==> src/rtl/ccu_sequencer_pkg.sv <==
// Shared types and constants for the CCU main-control sequencer and its digit timer.
package ccu_sequencer_pkg;

    localparam int DIGITS_DEF       = 36;
    localparam int FETCH_CYCLES_DEF = 2;

    localparam int D_0  = 0;
    localparam int D_1  = 1;
    localparam int D_18 = 18;
    localparam int D_35 = 35;

    typedef enum logic [1:0] {
        ST_STOP  = 2'd0,
        ST_ARM   = 2'd1,
        ST_FETCH = 2'd2,
        ST_EXEC  = 2'd3
    } seq_state_e;

endpackage

==> src/rtl/ccu_sequencer_digit_timer.sv <==
// Free-running digit-time counter with minor-cycle parity, digit decodes and wrap strobe.
module ccu_sequencer_digit_timer
    import ccu_sequencer_pkg::*;
#(
    parameter  int DIGITS = DIGITS_DEF,
    localparam int DW     = $clog2(DIGITS)
) (
    input  logic          clk,
    input  logic          rst_n,
    output logic [DW-1:0] digit,
    output logic          d0,
    output logic          d1,
    output logic          d18,
    output logic          d35,
    output logic          g1_pos,
    output logic          g1_neg,
    output logic          wrap
);

    localparam logic [DW-1:0] LAST = DW'(DIGITS - 1);

    logic [DW-1:0] digit_q;
    logic          odd_q;

    assign wrap = (digit_q == LAST);

    always_ff @(posedge clk or negedge rst_n) begin
        if (!rst_n) begin
            digit_q <= '0;
            odd_q   <= 1'b0;
        end else if (wrap) begin
            digit_q <= '0;
            odd_q   <= ~odd_q;
        end else begin
            digit_q <= digit_q + 1'b1;
        end
    end

    assign digit  = digit_q;
    assign d0     = (digit_q == DW'(D_0));
    assign d1     = (digit_q == DW'(D_1));
    assign d18    = (digit_q == DW'(D_18));
    assign d35    = (digit_q == DW'(D_35));
    assign g1_pos = odd_q;
    assign g1_neg = ~odd_q;

endmodule

==> src/rtl/ccu_sequencer.sv <==
// CCU main-control sequencer: alternates order fetch (Stage 1) and execute (Stage 2) on even minor cycles.
// Optional CCU_SEQ_SINGLE_STEP_EN adds step_mode, which stops the machine after every executed order.
//
//  state    | meaning
//  ST_STOP  | idle, waiting for start
//  ST_ARM   | start accepted, waiting for the next even d0
//  ST_FETCH | Stage 1, FETCH_CYCLES minor cycles (FETCH_CYCLES even, >= 2)
//  ST_EXEC  | Stage 2, one even+odd pair, or until exec_done for long orders
module ccu_sequencer
    import ccu_sequencer_pkg::*;
#(
    parameter  int DIGITS       = DIGITS_DEF,
    parameter  int FETCH_CYCLES = FETCH_CYCLES_DEF,
    localparam int DW           = $clog2(DIGITS)
) (
    input  logic          clk,
    input  logic          rst_n,
`ifdef CCU_SEQ_SINGLE_STEP_EN
    input  logic          step_mode,
`endif
    input  logic          start,
    input  logic          stop_order,
    input  logic          order_long,
    input  logic          exec_done,
    output logic [DW-1:0] digit,
    output logic          d0,
    output logic          d1,
    output logic          d18,
    output logic          d35,
    output logic          g1_pos,
    output logic          g1_neg,
    output logic          stage1,
    output logic          stage2,
    output logic          fetch_go,
    output logic          exec_go,
    output logic          order_end,
    output logic          running
);

    localparam int              FCW     = $clog2(FETCH_CYCLES);
    localparam logic [FCW-1:0]  FC_LAST = FCW'(FETCH_CYCLES - 1);

    seq_state_e     state_q, state_d;
    logic [FCW-1:0] fcnt_q, fcnt_d;
    logic           entering_q;
    logic           long_q, long_d;
    logic           done_q, done_d;
    logic           stop_q, stop_d;
    logic           wrap;
    logic           is_long, done_now, stop_now, exec_end;
    logic           step_en;

`ifdef CCU_SEQ_SINGLE_STEP_EN
    assign step_en = step_mode;
`else
    assign step_en = 1'b0;
`endif

    ccu_sequencer_digit_timer #(.DIGITS(DIGITS)) u_timer (
        .clk    (clk),
        .rst_n  (rst_n),
        .digit  (digit),
        .d0     (d0),
        .d1     (d1),
        .d18    (d18),
        .d35    (d35),
        .g1_pos (g1_pos),
        .g1_neg (g1_neg),
        .wrap   (wrap)
    );

    always_ff @(posedge clk or negedge rst_n) begin
        if (!rst_n) begin
            state_q    <= ST_STOP;
            fcnt_q     <= '0;
            entering_q <= 1'b0;
            long_q     <= 1'b0;
            done_q     <= 1'b0;
            stop_q     <= 1'b0;
        end else begin
            state_q    <= state_d;
            fcnt_q     <= fcnt_d;
            entering_q <= (state_d != state_q);
            long_q     <= long_d;
            done_q     <= done_d;
            stop_q     <= stop_d;
        end
    end

    always_comb begin
        state_d  = state_q;
        fcnt_d   = fcnt_q;
        long_d   = long_q;
        done_d   = done_q;
        stop_d   = stop_q;
        exec_end = 1'b0;
        // order_long is only meaningful on the first EXEC clock; exec_done only after it
        is_long  = entering_q ? order_long : long_q;
        done_now = done_q | (exec_done & ~entering_q);
        stop_now = stop_q | stop_order;

        case (state_q)
            ST_STOP: begin
                if (start) state_d = ST_ARM;
            end
            ST_ARM: begin
                if (g1_pos && wrap) begin
                    state_d = ST_FETCH;
                    fcnt_d  = '0;
                end
            end
            ST_FETCH: begin
                if (wrap) begin
                    if (fcnt_q == FC_LAST) state_d = ST_EXEC;
                    else                   fcnt_d  = fcnt_q + 1'b1;
                end
            end
            ST_EXEC: begin
                long_d = is_long;
                done_d = is_long & done_now;
                stop_d = stop_now;
                if (g1_pos && wrap && (!is_long || done_now)) begin
                    exec_end = 1'b1;
                    state_d  = (stop_now || step_en) ? ST_STOP : ST_FETCH;
                    fcnt_d   = '0;
                    long_d   = 1'b0;
                    done_d   = 1'b0;
                    stop_d   = 1'b0;
                end
            end
            default: state_d = ST_STOP;
        endcase
    end

    assign stage1    = (state_q == ST_FETCH);
    assign stage2    = (state_q == ST_EXEC);
    assign fetch_go  = stage1 & entering_q;
    assign exec_go   = stage2 & entering_q;
    assign order_end = exec_end;
    assign running   = (state_q != ST_STOP);

endmodule
==> config.mk <==
export PLATFORM = asap7
export DESIGN_NAME = ccu_sequencer
export DESIGN_NICKNAME = d
export VERILOG_FILES = /design/src/rtl/ccu_sequencer_pkg.sv /design/src/rtl/ccu_sequencer_digit_timer.sv /design/src/rtl/ccu_sequencer.sv
export SDC_FILE = /design/constraint.sdc
export NUM_CORES = 1
export LEC_CHECK = 0
export ABC_CLOCK_PERIOD_IN_PS = 280
export BUFFER_PORTS_ARGS = -buffer_cell BUFx2_ASAP7_75t_R
export CAP_MARGIN = 10
export CORE_MARGIN = 1
export CORE_UTILIZATION = 31
export CORNER = BC
export DETAILED_ROUTE_END_ITERATION = 6
export GPL_TIMING_DRIVEN = 0
export PLACE_DENSITY = 0.59
export SYNTH_ARGS = -nofsm -noshare
export SYNTH_HDL_FRONTEND = slang
export SYNTH_HIERARCHICAL = 1
export SYNTH_MINIMUM_KEEP_SIZE = 0
export SYNTH_SLANG_ARGS = --single-unit
==> constraint.sdc <==
# times in ps, capacitances in fF
create_clock -name clk -period 280 [get_ports clk]
set_input_delay 14 -clock clk [delete_from_list [all_inputs] [get_ports clk]]
set_output_delay 14 -clock clk [all_outputs]
set_load 3 [all_outputs]
# Word level (Yosys, flattened, before mapping)
# Index checks and enable logic that the tools add are counted.
# word_totals
wordCells	56
out_inout_bits	18
input_bits	6
reg_bits	14
# classes
addsub	2
bitwise_logic	8
n_eq_ne	10
reduce_logical	9
mux	19
# op_table
operator	n
2-bit 2-to-1 mux	6
1-bit 2-to-1 mux	10
2-bit one-hot mux with 4 select lines	1
6-bit by 1-bit adder with 6-bit output, second input constant	1
6-bit by 1-bit == test with 1-bit output, second input constant	1
6-bit by 5-bit == test with 1-bit output, second input constant	1
6-bit == test, second input constant	1
6-bit zero test	1
6-bit 2-to-1 mux	1
1-bit bitwise AND	4
2-bit == test, second input constant	2
2-bit by 1-bit inequality test with 1-bit output, second input constant	2
4-bit AND reduction	1
1-bit one-hot mux with 3 select lines	1
3-bit nonzero test	1
2-bit by 1-bit == test with 1-bit output, second input constant	1
1-bit logical AND	2
2-bit zero test	1
2-bit inequality test	1
2-bit inequality test, second input constant	1
1-bit NOT	2
1-bit bitwise OR	2
2-bit nonzero test	1
1-bit adder, second input constant	1
2 further kinds	2

# Depth between registers and ports, before layout
# logic_depth
depth_word	8
depth_mapped	9
depth_no_buf	6

# Cells and area by module
# Netlist, hierarchy kept.
# by_module_without_submodules
module	seq_area_each_um2	n_inst	area_each_um2	cells_each
ccu_sequencer	2.654	1	7.203	59
ccu_sequencer_digit_timer	2.654	1	5.919	39

# Least setup slack after synthesis
# No wires, ideal clock.
# synth_timing
path_type	reg-to-reg
start	register u_timer.digit_q[2] (netlist: u_timer/digit[2])
end	register state_q[0]
n_path_buf	2
required_ps	265.4
slack_ps	75.6
synth_period_minus_slack_ps	204.4
setup_time_ps	14.6
t_arrival_ps	189.7
path_stages_with_launch	9
path_cell_list	DFFASRHQNx1 AND3x4 AND3x1 BUFx6f BUFx2 NAND2x1 OR2x2 OA21x2 AO21x2
# synth_between
elab_chain_len	5
elab_cells_between_ends	7
classes_between	1 x eq/ne; 4 x mux; 2 x reduce/logical
# synth_lines
item	line_no	text
from (decl)	ccu_sequencer_digit_timer.sv:22	logic [DW-1:0] digit_q;
from (signal assigned)	ccu_sequencer_digit_timer.sv:35	digit_q <= digit_q + 1'b1;
6-bit == test (*)	--	
net d35	ccu_sequencer.sv:29	output logic d35,
1-bit logical AND	ccu_sequencer.sv:107, ccu_sequencer.sv:122	
1-bit logical AND	ccu_sequencer.sv:122	if (g1_pos && wrap && (!is_long || done_now)) begin
2-bit 2-to-1 mux	ccu_sequencer.sv:122	
2-bit one-hot mux with 4 select lines (*)	ccu_sequencer.sv:102	case (state_q)
net state_d[0]	ccu_sequencer.sv:43	seq_state_e state_q, state_d;
to (signal assigned)	ccu_sequencer.sv:81	state_q <= state_d;
to (decl)	ccu_sequencer.sv:43	
# The timed path passes the listed nets; every way through them passes the cells marked *.
# A chain may end at the register's enable or synchronous reset.

# Worst setup path after layout
# layout_timing
start	register u_timer.digit_q[4] (netlist: u_timer/digit[4])
end	output order_end
# layout_between
elab_chain_len	5
# layout_lines
item	line_no	text
6-bit == test	ccu_sequencer_digit_timer.sv:25	assign wrap = (digit_q == LAST);
net wrap	ccu_sequencer.sv:49	logic wrap;
1-bit logical AND (2 in a row)	ccu_sequencer.sv:122	
1-bit 2-to-1 mux	ccu_sequencer.sv:122	
1-bit 2-to-1 mux	ccu_sequencer.sv:102	
to (decl)	ccu_sequencer.sv:36	output logic order_end,
# The timed path passes the listed nets, and every way through them passes these cells.

==> results.sh <==
export IMPL_run_status="complete, no violations"
export IMPL_cts_root_buf="BUFx2"
export IMPL_synthArstFlopShare_pct=100
export IMPL_placed_cells=179
export IMPL_yosys_area_top_type_share_pct=40.4
export IMPL_power_leakage_nw=10.7
export IMPL_hp_class="input port to register"
export IMPL_synth_top_area_cell="DFFASRHQNx1"
export IMPL_yosysWarnings=33
export IMPL_vias=943
export IMPL_cp_startpoint="u_timer/digit[4]"
export IMPL_viasPerCell=5.10
export IMPL_antenna_left=0
export IMPL_die_area_um2=72.4
export IMPL_core_area_um2=40.2
export IMPL_combinationalPowerShare_pct=5.9
export IMPL_fin_nets=146
export IMPL_drtIter0Drc=10
export IMPL_slew_viol_final=0
export IMPL_finClkSkew_ps=2.34
export IMPL_die_w_um=8.51
export IMPL_switching_power_mw=0.0294
export IMPL_hold_violations=0
export IMPL_drt_first_pass_iters=2
export IMPL_power_density_nw_per_um2=6470
export IMPL_synth_most_common_cell="INVx1"
export IMPL_path_clk_slew_ps=19
export IMPL_area_delta_synth_final_pct=31.1
export IMPL_rows=23
export IMPL_route_detailed_drc=0
export IMPL_cp_data_arrival_time_ps=230
export IMPL_stdcell_count=185
export IMPL_syn_area_um2=13.1
export IMPL_cp_endpoint="order_end"
export IMPL_r2r_start="u_timer/digit[2]"
export IMPL_ys_flop_type="DFFASRHQNx1"
export IMPL_synth_top_cells_by_area="DFFASRHQNx1 (40%), INVx1 (6.0%), BUFx6f (4.4%)"
export IMPL_path_max_fanout=5
export IMPL_rsz0062_at_grt="false"
export IMPL_dpl_hpwl_um=186
export IMPL_cts_tree="done"
export IMPL_finalSetupViolCount=0
export IMPL_cap_viol_max_count=0
export IMPL_drive_gt1_share_pct=44.6
export IMPL_clkLatencyLatePin_ps=31
export IMPL_grt_ovfl_total=0
export IMPL_fp_dieH_um=8.51
export IMPL_p_int_mw=0.0819
export IMPL_total_power_mw=0.111
export IMPL_tightest_slew_ps=47.8
export IMPL_cts_resized=0
export IMPL_fin_crit_ps=244
export IMPL_synthTopCellsByCount="INVx1 (18), DFFASRHQNx1 (14), AND3x1 (5), AO21x1 (5), NAND2x1 (5)"
export IMPL_synth_distinct_cells=30
export IMPL_clock_sinks=14
export IMPL_first_global_vias=931
export IMPL_fillers=212
export IMPL_ir_worst_vdd_mv=1.92
export IMPL_clkPwrFrac_pct=49.7
export IMPL_cts_made_buffers=3
export IMPL_r2r_end="fcnt_q"
export IMPL_synth_cells=98
export IMPL_pwr_share_seq_pct=44.4
export IMPL_start_util_pct=32.6
export IMPL_ios=24
export IMPL_final_period_utilization_pct=87.0
export IMPL_fin_tns_setup_ps=0
export IMPL_crit_type="register to output port"
export IMPL_avgSynthCellArea_um2=0.134
export IMPL_n_antenna_cell=0
export IMPL_place_gp_congestion=0.491
export IMPL_ys_ff_latch=14
export IMPL_cp_end_kind="output port"
export IMPL_relSlewSlack_pct=85.1
export IMPL_finalWirelength_um=244
export IMPL_grt_pass1_wl_um=401
export IMPL_fmax_ghz=4.10
export IMPL_wl_per_cell_um=1.32
export IMPL_grt_total_usage_pct=4.60
export IMPL_portBuffers=23
export IMPL_htree_num_levels=1
export IMPL_start_kind="register"
export IMPL_critPathRequiredTime_ps=266
export IMPL_swShare_pct=26.4
export IMPL_ff2ff_path_depth=8
export IMPL_grt_max_degree=15
export IMPL_r2r_slack_ps=62
export IMPL_clk_path_buf_depth=2
export IMPL_ys_seq_area_share_pct=40.4
[power by group through the flow]
stage          clock network, mW  logic, mW  registers, mW
2_1_floorplan                  0    0.00248         0.0510
3_3_place_gp                   0    0.00586         0.0510
3_5_place_dp                   0    0.00592         0.0510
4_1_cts                   0.0568    0.00654         0.0494
5_1_grt                   0.0588    0.00701         0.0494
6_report                  0.0553    0.00659         0.0495
[worst min-delay path by stage]
stage	from	to	cells past startpoint
global route	stop_order	stop_q	4
floorplan	rst_n	done_q	0
finish	stop_order	stop_q	4
detailed placement	rst_n	state_q[0]	1
global placement	rst_n	state_q[0]	1
CTS	stop_order	stop_q	4
[area by class of cell]
class                   instances  area (um^2)  share of cell area [%]
repair buffers                 25         1.82                    10.6
tie cells                      14        0.612                    3.56
plain buffers                   6        0.773                    4.49
multi-input cells              57         6.05                    35.2
well taps                      46         1.34                    7.80
inverters                      19        0.904                    5.25
clock buffers                   4        0.394                    2.29
flip-flops and latches         14         5.31                    30.8
[sequential cells by signal, summed over array words and instances, names as in the netlist]
name	flops
stop_q	1
fcnt_q	1
done_q	1
entering_q	1
u_timer/g1_pos	1
u_timer/digit	6
state_q	2
long_q	1
[critical path, stage by stage (launching register included)]
cell         delay, ps
DFFASRHQNx1         56
AND3x4              26
AND3x1              20
BUFx6f              14
BUFx2               16
NAND2x1             12
OR3x1               26
NOR2x1               8
BUFx2               17
[metal layers]
metal  GRT usage (%)  routed length [um]  up-vias
M6                 0                   0        0
M5              2.19                  10        0
M3              8.93                 112       41
M2              9.30                 101      514
M1                 -                   -      377
M7                 0                   0        -
M4              2.20                  20       11
[through the flow]
| step | hold WS [ps] | util (%) | instance area (um^2) | setup slack [ps] |
|---|---|---|---|---|
| detailed placement | 19.3 | 41.4 | 16.7 | 64.8 |
| global placement | 19.3 | 41.4 | 16.7 | 66.8 |
| global route | 4.63 | 42.8 | 17.2 | 27.7 |
| finish | 5.17 | 42.8 | 17.2 | 36.3 |
| CTS | 4.24 | 42.8 | 17.2 | 35.0 |
| floorplan | -2.90 | - | 13.6 | 75.6 |
[cells in the final DEF (no fill, tap or decap), types with 2 or more instances in the layout]
cell	synthesis	routed
OR3x1	3	3
OR4x1	2	2
OAI21x1	3	3
INVx1	18	18
TIEHIx1	2	14
XNOR2x2	3	3
AND3x1	5	5
AO32x1	2	2
DFFASRHQNx1	14	14
OA211x2	3	3
AND2x2	4	4
OR2x2	3	3
NAND2x1	5	5
BUFx2	1	29
OA21x2	4	4
AO21x1	5	5
OR3x2	2	2
NOR2x1	4	4
BUFx6f	4	4
[cells by family after synthesis]
| family | after synthesis | share of synthesized area (%) |
|---|---|---|
| simple gates | 34 | 25.6 |
| compound gates | 18 | 14.3 |
| flops | 14 | 40.4 |
| other cells | 2 | 0.667 |
| buf+inv | 25 | 12.8 |
| xor+xnor | 5 | 6.22 |
[timing repair]
item	CTS	global route
hold endpoints to repair	14	0
setup buffers	0	0
hold buffers	2	0
Note: power is estimated with default switching activity, not from simulation.
